[config.mk]
export PLATFORM = ihp-sg13g2
export DESIGN_NAME = dphy_lane_deskew_flat
export DESIGN_NICKNAME = d
export VERILOG_FILES = /design/src/rtl/dphy_lane_deskew_if.sv /design/src/rtl/dphy_lane_deskew.sv /design/src/flat_wrapper.sv
export SDC_FILE = /design/constraint.sdc
export NUM_CORES = 1
export LEC_CHECK = 0
export BUFFER_PORTS_ARGS = -buffer_cell sg13g2_buf_2
export CORE_ASPECT_RATIO = 0.8
export CORE_MARGIN = 35
export CORE_UTILIZATION = 30
export CTS_CLUSTER_DIAMETER = 60
export DETAILED_ROUTE_END_ITERATION = 7
export PLACE_DENSITY = 0.56
export SETUP_SLACK_MARGIN = 0.1
export SYNTH_ARGS = -nofsm -noshare
export SYNTH_HDL_FRONTEND = slang
export SYNTH_SLANG_ARGS = --single-unit
[constraint.sdc]
create_clock -name byte_clk_i -period 1.2 [get_ports byte_clk_i]
set_input_delay 0.12 -clock byte_clk_i [delete_from_list [all_inputs] [get_ports byte_clk_i]]
set_output_delay 0.12 -clock byte_clk_i [all_outputs]
set_load 0.02 [all_outputs]
[src/rtl/dphy_lane_deskew_if.sv]
// Byte-lane bundle between the D-PHY lane receivers, the deskew block and the CSI-2 parser.
// master drives lanes and parser controls; slave is the deskew block.
interface dphy_lane_deskew_if #(
    parameter int DATA_LANES = 4,
    parameter int MAX_SKEW   = 3
);
    localparam int SKEW_W = (MAX_SKEW + 1 > 2) ? $clog2(MAX_SKEW + 1) : 1;
    localparam int LANE_W = $clog2(DATA_LANES + 1);

    logic                           enable_i;
    logic [LANE_W-1:0]              active_lanes_i;
    logic                           wait_for_sync_i;
    logic                           pkt_done_i;
    logic [DATA_LANES*8-1:0]        byte_data_i;
    logic [DATA_LANES-1:0]          valid_i;
    logic                           pkt_done_o;
    logic [DATA_LANES*8-1:0]        word_o;
    logic                           valid_o;
    logic                           skew_err_o;
    logic [DATA_LANES*SKEW_W-1:0]   lane_skew_o;

    modport master (
        output enable_i, active_lanes_i, wait_for_sync_i, pkt_done_i, byte_data_i, valid_i,
        input  pkt_done_o, word_o, valid_o, skew_err_o, lane_skew_o
    );

    modport slave (
        input  enable_i, active_lanes_i, wait_for_sync_i, pkt_done_i, byte_data_i, valid_i,
        output pkt_done_o, word_o, valid_o, skew_err_o, lane_skew_o
    );
endinterface

[src/rtl/dphy_lane_deskew.sv]
// D-PHY lane deskew: aligns up to DATA_LANES byte lanes with MAX_SKEW cycles of skew; latency 2 cycles on the latest lane.
// No backpressure: enable_i freezes delay lines and FSM, output registers keep loading from the held taps.
module dphy_lane_deskew #(
    parameter int DATA_LANES = 4,
    parameter int MAX_SKEW   = 3
) (
    input  logic              byte_clk_i,
    input  logic              rst_i,
    dphy_lane_deskew_if.slave bus
);
    localparam int TAPS   = MAX_SKEW + 1;
    localparam int SKEW_W = (TAPS > 2) ? $clog2(TAPS) : 1;
    localparam int LANE_W = $clog2(DATA_LANES + 1);
    localparam int RUN_W  = $clog2(TAPS + 1);

    typedef enum logic [1:0] {ST_IDLE, ST_ALIGN, ST_LOCKED, ST_DRAIN} state_t;

    state_t                  r_state;
    state_t                  w_state_nxt;
    logic [7:0]              r_tap_dat [DATA_LANES][TAPS];
    logic [DATA_LANES-1:0]   r_d1_vld;
    logic [DATA_LANES-1:0]   r_mask;
    logic [RUN_W-1:0]        r_run     [DATA_LANES];
    logic [SKEW_W-1:0]       r_sel     [DATA_LANES];
    logic [DATA_LANES*8-1:0] r_word;
    logic                    r_valid;
    logic                    r_skew_err;

    logic [DATA_LANES-1:0]   w_vld;
    logic [DATA_LANES-1:0]   w_mask_nxt;
    logic [LANE_W-1:0]       w_act_n;
    logic [RUN_W-1:0]        w_run_nxt [DATA_LANES];
    logic [SKEW_W-1:0]       w_tap_sel [DATA_LANES];
    logic                    w_all_vld;
    logic                    w_bad;
    logic                    w_lock;
    logic                    w_err;

    assign w_vld = r_d1_vld & r_mask;

    // Out-of-range lane counts fall back to every physical lane.
    always_comb begin
        w_act_n = bus.active_lanes_i;
        if (bus.active_lanes_i == '0 || int'(bus.active_lanes_i) > DATA_LANES)
            w_act_n = LANE_W'(DATA_LANES);
        for (int i = 0; i < DATA_LANES; i++)
            w_mask_nxt[i] = (i < int'(w_act_n));
    end

    always_comb begin
        w_all_vld = 1'b1;
        w_bad     = 1'b0;
        for (int i = 0; i < DATA_LANES; i++) begin
            w_run_nxt[i] = '0;
            w_tap_sel[i] = '0;
            if (w_vld[i]) begin
                w_run_nxt[i] = (r_run[i] == RUN_W'(TAPS)) ? r_run[i] : r_run[i] + RUN_W'(1);
                w_tap_sel[i] = SKEW_W'(w_run_nxt[i] - RUN_W'(1));
            end
            if (r_mask[i]) begin
                if (!w_vld[i])
                    w_all_vld = 1'b0;
                if (w_run_nxt[i] == RUN_W'(TAPS) || (!w_vld[i] && r_run[i] != '0))
                    w_bad = 1'b1;
            end
        end
    end

    always_ff @(posedge byte_clk_i) begin
        if (rst_i)
            r_state <= ST_IDLE;
        else
            r_state <= w_state_nxt;
    end

    always_comb begin
        w_state_nxt = r_state;
        w_lock      = 1'b0;
        w_err       = 1'b0;
        case (r_state)
            ST_IDLE: begin
                if (bus.enable_i && bus.wait_for_sync_i)
                    w_state_nxt = ST_ALIGN;
            end
            ST_ALIGN: begin
                if (bus.enable_i && w_all_vld) begin
                    w_lock      = 1'b1;
                    w_state_nxt = ST_LOCKED;
                end else if (bus.enable_i && w_bad) begin
                    w_err       = 1'b1;
                    w_state_nxt = ST_DRAIN;
                end else if (!bus.wait_for_sync_i || bus.pkt_done_i) begin
                    w_state_nxt = ST_IDLE;
                end
            end
            ST_LOCKED: begin
                if (bus.pkt_done_i)
                    w_state_nxt = ST_IDLE;
            end
            ST_DRAIN: begin
                if (bus.enable_i && w_vld == '0)
                    w_state_nxt = ST_IDLE;
            end
            default: w_state_nxt = ST_IDLE;
        endcase
    end

    always_ff @(posedge byte_clk_i) begin
        if (rst_i) begin
            for (int i = 0; i < DATA_LANES; i++) begin
                for (int k = 0; k < TAPS; k++)
                    r_tap_dat[i][k] <= '0;
                r_run[i] <= '0;
                r_sel[i] <= '0;
            end
            r_d1_vld   <= '0;
            r_mask     <= '1;
            r_word     <= '0;
            r_valid    <= 1'b0;
            r_skew_err <= 1'b0;
        end else begin
            if (bus.enable_i) begin
                for (int i = 0; i < DATA_LANES; i++) begin
                    r_tap_dat[i][0] <= bus.byte_data_i[i*8 +: 8];
                    for (int k = 1; k < TAPS; k++)
                        r_tap_dat[i][k] <= r_tap_dat[i][k-1];
                    r_run[i] <= (r_state == ST_ALIGN) ? w_run_nxt[i] : '0;
                end
                r_d1_vld <= bus.valid_i;
                if (r_state == ST_IDLE)
                    r_mask <= w_mask_nxt;
            end
            r_skew_err <= w_err;
            r_valid    <= (w_state_nxt == ST_LOCKED);
            // Lock edge picks each lane's tap from its run length so beat 0 is byte 0 everywhere.
            if (w_lock) begin
                for (int i = 0; i < DATA_LANES; i++) begin
                    r_sel[i]          <= w_tap_sel[i];
                    r_word[i*8 +: 8]  <= r_mask[i] ? r_tap_dat[i][w_tap_sel[i]] : 8'h00;
                end
            end else if (r_state == ST_LOCKED) begin
                for (int i = 0; i < DATA_LANES; i++)
                    r_word[i*8 +: 8] <= r_mask[i] ? r_tap_dat[i][r_sel[i]] : 8'h00;
            end
        end
    end

    always_comb begin
        for (int i = 0; i < DATA_LANES; i++)
            bus.lane_skew_o[i*SKEW_W +: SKEW_W] = r_sel[i];
    end

    assign bus.word_o     = r_word;
    assign bus.valid_o    = r_valid;
    assign bus.skew_err_o = r_skew_err;
    assign bus.pkt_done_o = bus.pkt_done_i | r_skew_err;
endmodule

[src/flat_wrapper.sv]
// flat-port wrapper written by rule: the top's interface ports become plain ports
module dphy_lane_deskew_flat 
#(
    parameter int DATA_LANES = 4,
    parameter int MAX_SKEW   = 3
)
  (byte_clk_i, rst_i, bus_enable_i, bus_active_lanes_i, bus_wait_for_sync_i, bus_pkt_done_i, bus_byte_data_i, bus_valid_i, bus_pkt_done_o, bus_word_o, bus_valid_o, bus_skew_err_o, bus_lane_skew_o);
  dphy_lane_deskew_if #(.DATA_LANES(DATA_LANES), .MAX_SKEW(MAX_SKEW)) bus_i ();
  input  logic byte_clk_i;
  input  logic rst_i;
  input wire logic [$bits(bus_i.enable_i)-1:0] bus_enable_i;
  input wire logic [$bits(bus_i.active_lanes_i)-1:0] bus_active_lanes_i;
  input wire logic [$bits(bus_i.wait_for_sync_i)-1:0] bus_wait_for_sync_i;
  input wire logic [$bits(bus_i.pkt_done_i)-1:0] bus_pkt_done_i;
  input wire logic [$bits(bus_i.byte_data_i)-1:0] bus_byte_data_i;
  input wire logic [$bits(bus_i.valid_i)-1:0] bus_valid_i;
  output wire logic [$bits(bus_i.pkt_done_o)-1:0] bus_pkt_done_o;
  output wire logic [$bits(bus_i.word_o)-1:0] bus_word_o;
  output wire logic [$bits(bus_i.valid_o)-1:0] bus_valid_o;
  output wire logic [$bits(bus_i.skew_err_o)-1:0] bus_skew_err_o;
  output wire logic [$bits(bus_i.lane_skew_o)-1:0] bus_lane_skew_o;
  assign bus_i.enable_i = bus_enable_i;
  assign bus_i.active_lanes_i = bus_active_lanes_i;
  assign bus_i.wait_for_sync_i = bus_wait_for_sync_i;
  assign bus_i.pkt_done_i = bus_pkt_done_i;
  assign bus_i.byte_data_i = bus_byte_data_i;
  assign bus_i.valid_i = bus_valid_i;
  assign bus_pkt_done_o = bus_i.pkt_done_o;
  assign bus_word_o = bus_i.word_o;
  assign bus_valid_o = bus_i.valid_o;
  assign bus_skew_err_o = bus_i.skew_err_o;
  assign bus_lane_skew_o = bus_i.lane_skew_o;
  dphy_lane_deskew #(.DATA_LANES(DATA_LANES), .MAX_SKEW(MAX_SKEW)) u_core (.byte_clk_i(byte_clk_i), .rst_i(rst_i), .bus(bus_i));
endmodule
[After elaboration in Yosys (flattened, before gate mapping)]
Memory sizes are Yosys's and may differ from the RTL's.
Index checks and enable logic that the tools add are counted.
Storage, ports and cells
  register bits: 44
  bits in writable memories: 148
  input port bits: 44
  word-level logic and storage cells: 215
  memories: 3
Operators by class
  $add $sub $neg: 8
  $lt $le $gt $ge: 13
  equality and inequality tests: 12
  multiplexer cells: 109
  bitwise gates (word level): 35
  reductions and logical operators: 29
Memories
  u_core.r_tap_dat: words 4, width 32, read ports 4, clocked after memory_dff 0, write ports 4, line dphy_lane_deskew.sv:20  | logic [7:0] r_tap_dat [DATA_LANES][TAPS];
  u_core.r_run: words 4, width 3, read ports 4, clocked after memory_dff 0, write ports 4, line dphy_lane_deskew.sv:23  | logic [RUN_W-1:0] r_run [DATA_LANES];
  u_core.r_sel: words 4, width 2, read ports 4, clocked after memory_dff 0, write ports 4, line dphy_lane_deskew.sv:24  | logic [SKEW_W-1:0] r_sel [DATA_LANES];
Operators with widths (count)
  $mux W8: 40
  $bmux W8 S2: 8
  $mux W32: 2
  $mux W3: 17
  $mux W2: 14
  $mux W1: 27
  $or A1 B1 Y1: 25
  $eq A3 B3 Y1 const B: 8
  $ge A3 B3 Y1 const B: 8
  $not A2 Y3: 8
  $add A3 B1 Y3 const B: 4
  $reduce_bool A3 Y1: 4
  $logic_and A1 B1 Y1: 8
  $pmux W2 S4: 1
  $sub A2 B1 Y2 const B: 4
  $eq A2 B2 Y1 const B: 3
  $logic_or A1 B1 Y1: 6
  $lt A1 B3 Y1 const A: 2
  $lt A2 B3 Y1 const A: 2
  $logic_not A1 Y1: 5
  $and A4 B4 Y4: 1
  $logic_not A4 Y1: 1
  $gt A3 B3 Y1 const B: 1
  $logic_not A3 Y1: 1
  6 further kinds: 6

[Logic depth before layout (Yosys ltp)]
Gate-level depths: netlist (run 1).
An unclocked memory read counts as a cell.
  depth in word-level cells: 19
  mapped depth: 8

[Least setup slack after synthesis (run 1)]
No wires, ideal clock.
  path type: reg-to-reg
  start: register u_core.r_mask[1]
  end: register u_core.r_word[30], in the netlist u_core.bus.word_o[30]
  library setup time: 131 ps
  data arrival time: 1056 ps
  required time: 1069 ps
  path slack: 13 ps
  cell stages (with the launch flop): 9
  buffers on the path: 3
  clock period less this slack: 1187 ps
  cells stage by stage: dfrbpq_1 -> buf_8 -> nor2b_1 -> or4_1 -> buf_1 -> nor3_1 -> buf_2 -> nand2_2 -> o21ai_1
Between the ends
  longest elaborated chain between the ends: 11
  elaborated cells on any way between the ends: 12
  those cells by class: 9 x mux; 1 x bitwise; 2 x reduce/logical
RTL lines
  from (decl): line dphy_lane_deskew.sv:22  | logic [DATA_LANES-1:0] r_mask;
  from (signal assigned): line dphy_lane_deskew.sv:131  | r_mask <= w_mask_nxt;
  $and A4 B4 Y4: line dphy_lane_deskew.sv:39  | assign w_vld = r_d1_vld & r_mask;
  $mux W1: line dphy_lane_deskew.sv:61  | if (!w_vld[i])
  $mux W1 (*): line dphy_lane_deskew.sv:60  | if (r_mask[i]) begin
  $mux W1: line dphy_lane_deskew.sv:61
  $mux W1 (*): line dphy_lane_deskew.sv:60
  $mux W1: line dphy_lane_deskew.sv:61
  $mux W1 (*): line dphy_lane_deskew.sv:60
  $logic_and A1 B1 Y1 (*): line dphy_lane_deskew.sv:86  | if (bus.enable_i && w_all_vld) begin
  $mux W1 (*): line dphy_lane_deskew.sv:86
  $mux W1 (*): line dphy_lane_deskew.sv:80  | case (r_state)
  $mux W32 or $reduce_bool A2 Y1 (tied branches)
  to (signal, indexed assignment): line dphy_lane_deskew.sv:139  | r_word[i*8 +: 8] <= r_mask[i] ? r_tap_dat[i][w_tap_sel[i]] : 8'h00;
  to (signal, indexed assignment): line dphy_lane_deskew.sv:143  | r_word[i*8 +: 8] <= r_mask[i] ? r_tap_dat[i][r_sel[i]] : 8'h00;
  to (decl): line dphy_lane_deskew.sv:25  | logic [DATA_LANES*8-1:0] r_word;
Every way passes the cells marked *; elsewhere a longest branch is shown, timed or not.
A chain may end at the register's enable or synchronous reset.

==> metrics.md, run 1 <==
| Metric | Value |
|---|---|
| Status | `finished, violations left` |
| Failing checks | `fanout limit` |
| Buffers on Ports | `86` |
| Post-Place Worst Slack | `-12.8 ps` |
| Comb pwr share | `under 10%` |
| Seq pwr share | `49.6%` |
| Most frequent cell on the critical path | `buf_8` |
| Slowest cell on the critical path | `nor4_2` |
| Crit. Startpoint | `u_core.r_mask[3]` |
| Sw frac | `15.9%` |
| Worst-path maximum fanout | `6` |
| Clk root buf | `buf_16` |
| Hold Crit Start | `bus_byte_data_i[16]` |
| Worst-Margin Slew | `about 290 ps` |
| Max-fanout violation count | `1` |
| Final period util | `roughly 95%` |
| Metal4 WL | `approximately 520 µm` |
| Power per cell area | `about 700 nW/µm²` |
| Die X | `~350 µm` |
| Cell-internal power | `around 0.015 W` |
| Die height | `about 290 µm` |
| Worst reg2reg path depth | `8` |
| DR top layer | `Metal5` |
| Ports | `87` |
| Gr ovfl total | `0` |
| Slew HR | `between 80% and 90%` |
| Syn Inst Count | `about 1.2k` |
| RePlAce Congestion | `slightly below 0.5` |
| Layout Skew | `approximately 11 ps` |
| Initial DRC count | `between 300 and 400` |
| Yosys Warn Count | `1` |
| Yosys cell types | `30` |
| Initial Utilization | `between 30% and 40%` |
| DRC | `0` |
| Final setup margin | `between 50 and 60 ps` |
| #FFs+latches synth | `~190` |
| All-Layer GR Usage | `under 10%` |
| Metal3 wire length | `between 20000 and 25000 µm` |
| Clock group share of total power | `46.3%` |
| Tot Pwr | `0.0179 W` |
| First-pass GRT wire length | `about 65000 µm` |
| Final hold vios | `0` |
| Setup_tns | `0 ps` |
| RSZ-0062 raised after global routing | `true` |
| Type of element capturing the critical path | `flop` |
| Achievable frequency | `873 MHz` |
| Initial antenna violation count | `0` |
| Via density | `between 5 and 6` |
| Area growth, synth to finish | `33.2%` |
| DR pass1 iterations | `4` |
| Post-route ant nets | `0` |
| Hold Path Sink | `u_core.r_tap_dat[2][24]` |
| Hold Path Class | `in -> reg` |
| Primary FF master, synth | `dfrbpq_1` |
| Largest net degree at the start of global routing | `17` |
| Final nets | `1640` |
| Hpwl dp | `between 30000 and 40000 µm` |
| Reg-to-reg critical path endpoint | `u_core.r_sel[0][1]` |
| WL Metal2 | `roughly 22000 µm` |
| Setup violators final | `0` |
| Average routed wire per standard cell | `27.1 µm` |
| CTS HTree Levels | `5` |
| Die Area | `102000 µm²` |
| Ant diodes | `0` |
| CP required | `around 1400 ps` |
| Slowest stage delay, CP | `200 ps` |
| Hold WS | `~31 ps` |
| Hold Crit Depth | `3` |
| Cell area after synthesis | `18700 µm²` |
| Via count | `roughly 9k` |
| Worst Setup Path Type | `reg -> reg` |
| Sw power | `between 0.002 and 0.003 W` |
| Core ar. | `61100 µm²` |
| # rows | `58` |
| Skew-Pair Late Insertion Delay | `300 ps` |
| Final-report max-slew violation count | `0` |
| Maximum vdd ir drop | `around 23000 µV` |
| CP cell instances | `nor2b_2 -> nor4_2 -> buf_1 -> nand2_2 -> buf_8 -> buf_8 -> or2_1 -> a21oi_2` |
| Max Root-Sink Buffers | `3` |
| Vias in the first global route | `about 9.5k` |
| Data arrival, critical path | `roughly 1300 ps` |
| Share of layout cells above drive strength 1 | `between 10% and 20%` |
| Startpoint types | `flop` |
| Reg clk slew, reported paths | `roughly 20 ps` |
| # Max-Cap Violations | `0` |
| Sequential fraction of the synthesis area | `50.0%` |
| Mapped Avg Cell Area | `16.2 µm²` |
| CTS buffer count | `slightly below 50` |
| Well Taps | `0` |
| Crit path time final | `1150 ps` |
| Critical R2R Launch | `u_core.r_mask[3]` |
| CTS tree | `built` |
| Internal reg-to-reg setup slack | `around 54 ps` |
| Final WL | `approximately 43000 µm` |
| Static Leak | `2410 nW` |
| CTS Sinks | `roughly 190` |
[power by group through the flow]
stage          sequential [W]  combinational [W]  clock [W]
6_report              0.00886           0.000732    0.00826
5_1_grt               0.00887           0.000818    0.00863
4_1_cts               0.00886           0.000718    0.00834
3_5_place_dp          0.00892           0.000642          0
3_3_place_gp          0.00892           0.000640          0
2_1_floorplan         0.00888           0.000401          0
[logic make-up after synthesis]
kind of cell	count (synthesis)	share of synthesized area [%]
xor+xnor	4	0.311
other cells	1	0.0388
flops	191	50.0
simple gates	430	18.1
buf+inv	143	5.49
mux	59	9.14
compound gates	323	16.8
[synthesized netlist by cell type, drive strengths merged (9+ instances only)]
cell type	n	area, µm²
or2	12	109
nand3	32	290
nor2	18	131
nand2b	14	127
and2	9	81.6
mux2	27	490
mux4	32	1220
a22oi	59	640
a21oi	173	1570
buf	101	798
dfrbpq	191	9360
a221oi	16	232
o21ai	70	635
nor2b	28	254
nand2	301	2190
inv	42	229
[worst max-delay path: cells and delay by family (launching register included)]
kind,cells,cell delay (ps)
compound gates,1,60
buf+inv,3,310
flops,1,180
simple gates,4,480
[repair_timing]
action / CTS / global route
hold buffers: 28 / 0
resized for setup: 24 / 43
setup buffers: 10 / 8
pin swaps: 19 / 22
endpoints found under the setup margin: 43 / 53
hold endpoints to repair: 28 / 0
[flip-flops by register name, summed over array words and instances (netlist names)]
| name | count |
|---|---|
| u_core.r_mask | 3 |
| u_core.r_sel | 8 |
| u_core.r_state | 2 |
| u_core.bus.valid_o | 1 |
| u_core.r_d1_vld | 4 |
| u_core.r_tap_dat | 128 |
| u_core.r_run | 12 |
| u_core.bus.word_o | 32 |
| u_core.bus.skew_err_o | 1 |
[per-stage QoR]
| step | instance area, µm² | std cells | util, % |
|---|---|---|---|
| global route | 24900 | 1595 | 40.7 |
| global placement | 21700 | 1499 | 35.6 |
| floorplan | 20100 | 1341 | - |
| finish | 24900 | 1595 | 40.7 |
| CTS | 24600 | 1587 | 40.3 |
| detailed placement | 21700 | 1499 | 35.6 |
[final cells by class]
class / instances / area [µm²]
flip-flops and latches: 191 / 9370
multi-input cells: 816 / 8430
clock inverters: 1 / 5.44
repair buffers: 305 / 3270
fillers: 3783 / 36200
clock buffers: 49 / 2220
tie cells: 191 / 1390
inverters: 42 / 230
[layout by cell type (no fill, tap or decap), types with 11 or more instances in the layout]
cell	Yosys	final
a21oi_1	172	165
or2_1	12	12
nor2_1	18	16
tiehi	1	191
buf_2	6	120
nand2b_1	14	14
nor2b_1	28	22
nand2_2	2	11
buf_16	0	50
a22oi_1	59	59
mux2_1	27	26
o21ai_1	70	70
a221oi_1	16	16
nand3_1	32	32
mux4_1	32	32
buf_8	2	29
inv_1	42	42
nand2_1	299	290
buf_1	90	117
dfrbpq_1	191	182
dlygate4sd3_1	0	28
[worst max path at each step]
stage,depth (start not counted),end
floorplan,7,u_core.bus.word_o[12]
CTS,7,u_core.bus.word_o[11]
finish,8,u_core.r_sel[0][1]
global route,7,u_core.bus.word_o[15]
global placement,7,u_core.r_d1_vld[3]
detailed placement,7,u_core.r_d1_vld[3]
[per-layer routing]
metal,GRT usage (%),vias up
Metal2,12.2,4102
Metal5,0,-
Metal3,9.69,108
Metal4,0.0371,2
Metal1,-,4856
Power figures use the tool's default switching activity.
==> run 2: changes to the inputs <==
CAP_MARGIN = 25   (was default)
CORE_UTILIZATION = 54   (was 30)
CTS_CLUSTER_DIAMETER = 120   (was 60)
PLACE_DENSITY = 0.86   (was 0.56)
==> metrics.md, run 2 (synthesis gave the netlist of run 1 again) <==
| Metric | Value |
|---|---|
| Status | `finished, violations left` |
| Failing checks | `fanout limit, setup timing` |
| CTS buffer count | `49 (unchanged)` |
| Reg clk slew, reported paths | `30 ps (about the same)` |
| # rows | `43 (-26%)` |
| DR pass1 iterations | `5 (+1)` |
| Top reg by flops | `u_core.r_tap_dat` |
| Setup_tns | `-136 ps (-136 ps)` |
| Maximum vdd ir drop | `22300 µV (-1.9%)` |
| Final Cell Area | `24000 µm² (-3.8%)` |
| Power per cell area | `649 nW/µm² (-9.4%)` |
| Achievable frequency | `804 MHz (-7.9%)` |
| CTS tree | `built` |
| Die Area | `65700 µm² (-36%)` |
| All-Layer GR Usage | `8.40% (+3.0 points)` |
| Initial Utilization | `55.3% (+25 points)` |
| Worst Setup Path Type | `reg -> reg` |
| Clk root buf | `buf_8` |
| Share of layout cells above drive strength 1 | `15.1% (-0.79 points)` |
| Commonest non-fill, non-tap cell in the layout | `nand2_1` |
| Max Root-Sink Buffers | `3 (unchanged)` |
| Ports | `87 (unchanged)` |
| CP required | `1460 ps (+90 ps)` |
| DRC | `0 (unchanged)` |
| Commonest non-fill, non-tap cells in the layout | `295 x nand2_1, 191 x tiehi, 183 x dfrbpq_1` |
| Area growth, synth to finish | `28.2%` |
| # Max-Cap Violations | `0 (unchanged)` |
| Seq pwr share | `56.9% (+7.3 points)` |
| Die X | `278 µm (-20%)` |
| Post-route ant nets | `0 (unchanged)` |
| Crit path time final | `1240 ps (+97.8 ps)` |
| Final-report max-slew violation count | `0 (unchanged)` |
| First-pass GRT wire length | `65300 µm (about the same)` |
| RSZ-0062 raised after global routing | `true` |
| RePlAce Congestion | `0.520 (+7.0%)` |
| Largest net degree at the start of global routing | `17 (unchanged)` |
| Type of element capturing the critical path | `flop` |
| Tot Pwr | `0.0156 W (-13%)` |
| Sw power | `0.00253 W (-11%)` |
| Final period util | `104% (+8.1 points)` |
| Via density | `6.12 (+7.6%)` |
| Comb pwr share | `4.7% (+0.6 points)` |
| Final nets | `1624 (-0.98%)` |
| Buffers on Ports | `86 (unchanged)` |
| Hold Path Class | `in -> reg` |
| Die height | `236 µm (-19%)` |
| Average routed wire per standard cell | `27.5 µm (+1.5%)` |
| Skew-Pair Late Insertion Delay | `380 ps (+80 ps)` |
| Well Taps | `0 (unchanged)` |
| Sw frac | `16.2% (+0.32 points)` |
| Via count | `9658 (+6.5%)` |
| Startpoint types | `flop` |
| Layout Skew | `11.4 ps (+0.582 ps)` |
| Vias in the first global route | `9475 (-0.67%)` |
| Initial antenna violation count | `0 (unchanged)` |
| Max-fanout violation count | `1 (unchanged)` |
| Filler cells | `1467 (-61%)` |
| Post-Place Worst Slack | `-7.25 ps (+5.58 ps)` |
| Static Leak | `783 nW (-67%)` |
| Hpwl dp | `31100 µm (-6.7%)` |
| Initial DRC count | `627 (+92%)` |
| Cell-internal power | `0.0130 W (-13%)` |
| Final WL | `43500 µm (+0.53%)` |
| Final hold vios | `0 (unchanged)` |
| Clock group share of total power | `38.4% (-7.9 points)` |
| Placed Area | `21300 µm² (-1.8%)` |
| Ant diodes | `0 (unchanged)` |
| Setup violators final | `7 (+7)` |
| Worst-Margin Slew | `303 ps (+12.6 ps)` |
| CTS Sinks | `191 (unchanged)` |
| Data arrival, critical path | `1500 ps (+190 ps)` |
| Worst-path maximum fanout | `7 (+1)` |
| Core ar. | `33800 µm² (-45%)` |
| Gr ovfl total | `0 (unchanged)` |
| Max FFs per register | `128 (unchanged)` |
| CTS HTree Levels | `5 (unchanged)` |
| Final setup margin | `-43.5 ps (-97.8 ps)` |
| Slew HR | `87.9% (-0.50 points)` |
[run 2: changes by cell type in the layout (fill, tap and decap cells not counted), moves of 4 or more]
cell | before | now
dlygate4sd3_1 | 28 | 39
buf_4 | 10 | 14
nand2_2 | 11 | 6
buf_8 | 29 | 47
buf_1 | 117 | 102
a21oi_2 | 8 | 14
a21oi_1 | 165 | 159
buf_16 | 50 | 17
nand2_1 | 290 | 295
[run 2: final timing paths]
check / cells after the start / startpoint / slack, ps / end
setup / recovery: 8 / u_core.r_mask[3] / -40 / u_core.r_sel[0][1]
hold / removal: 5 / bus_active_lanes_i[2] / 50 / u_core.r_mask[2]
setup reg to reg: 8 / u_core.r_mask[3] / -40 / u_core.r_sel[0][1]
hold reg to reg: 2 / u_core.r_sel[0][0] / 320 / u_core.r_sel[0][0]
[run 2: area by class of cell]
class                      count  area (µm²)  share of cell area, %
clock inverter                 1        5.44                 0.0227
multi-input combinational    816        8430                   35.2
tie                          191        1390                   5.79
inverter                      42         230                  0.962
clock buffer                  49        1500                   6.28
timing repair buffer         289        3040                   12.7
sequential                   191        9370                   39.1
[run 2: stage by stage]
stage / hold WS [ps] / util [%] / cells
after floorplan: 226 / - / 1341
after global placement: 291 / 63.1 / 1472
after detailed placement: 294 / 63.2 / 1474
after CTS: 18.2 / 69.8 / 1567
after global routing: 19.6 / 70.9 / 1579
final: 50.3 / 70.9 / 1579
[run 2: power groups by stage]
stage          sequential [W]  clock, W  combinational [W]
4_1_cts               0.00885   0.00598           0.000688
5_1_grt               0.00886   0.00624           0.000804
2_1_floorplan         0.00888         0           0.000401
3_3_place_gp          0.00891         0           0.000580
3_5_place_dp          0.00892         0           0.000599
6_report              0.00885   0.00597           0.000733
[run 2: metal layers]
| layer | vias to the layer above | GRT usage, % | wire length (µm) |
|---|---|---|---|
| Metal5 | - | 0 | 36 |
| Metal4 | 4 | 0.0787 | 2240 |
| Metal3 | 423 | 13.4 | 19200 |
| Metal2 | 4405 | 20.9 | 22000 |
| Metal1 | 4826 | - | - |
[run 2: timing repair]
action | in CTS | in global routing
setup endpoints to repair | 39 | 92
resized for setup | 19 | 57
setup buffers | 4 | 12
endpoints found under the hold margin | 39 | 0
pin swaps | 9 | 33
hold buffers | 39 | 0
[run 2: critical path: stages, from the launching register on]
cell	delay (ps)
dfrbpq_2	190
nor2b_2	100
nor4_2	230
buf_1	140
nand2_2	100
buf_8	110
buf_1	80
or2_1	110
a21oi_1	70
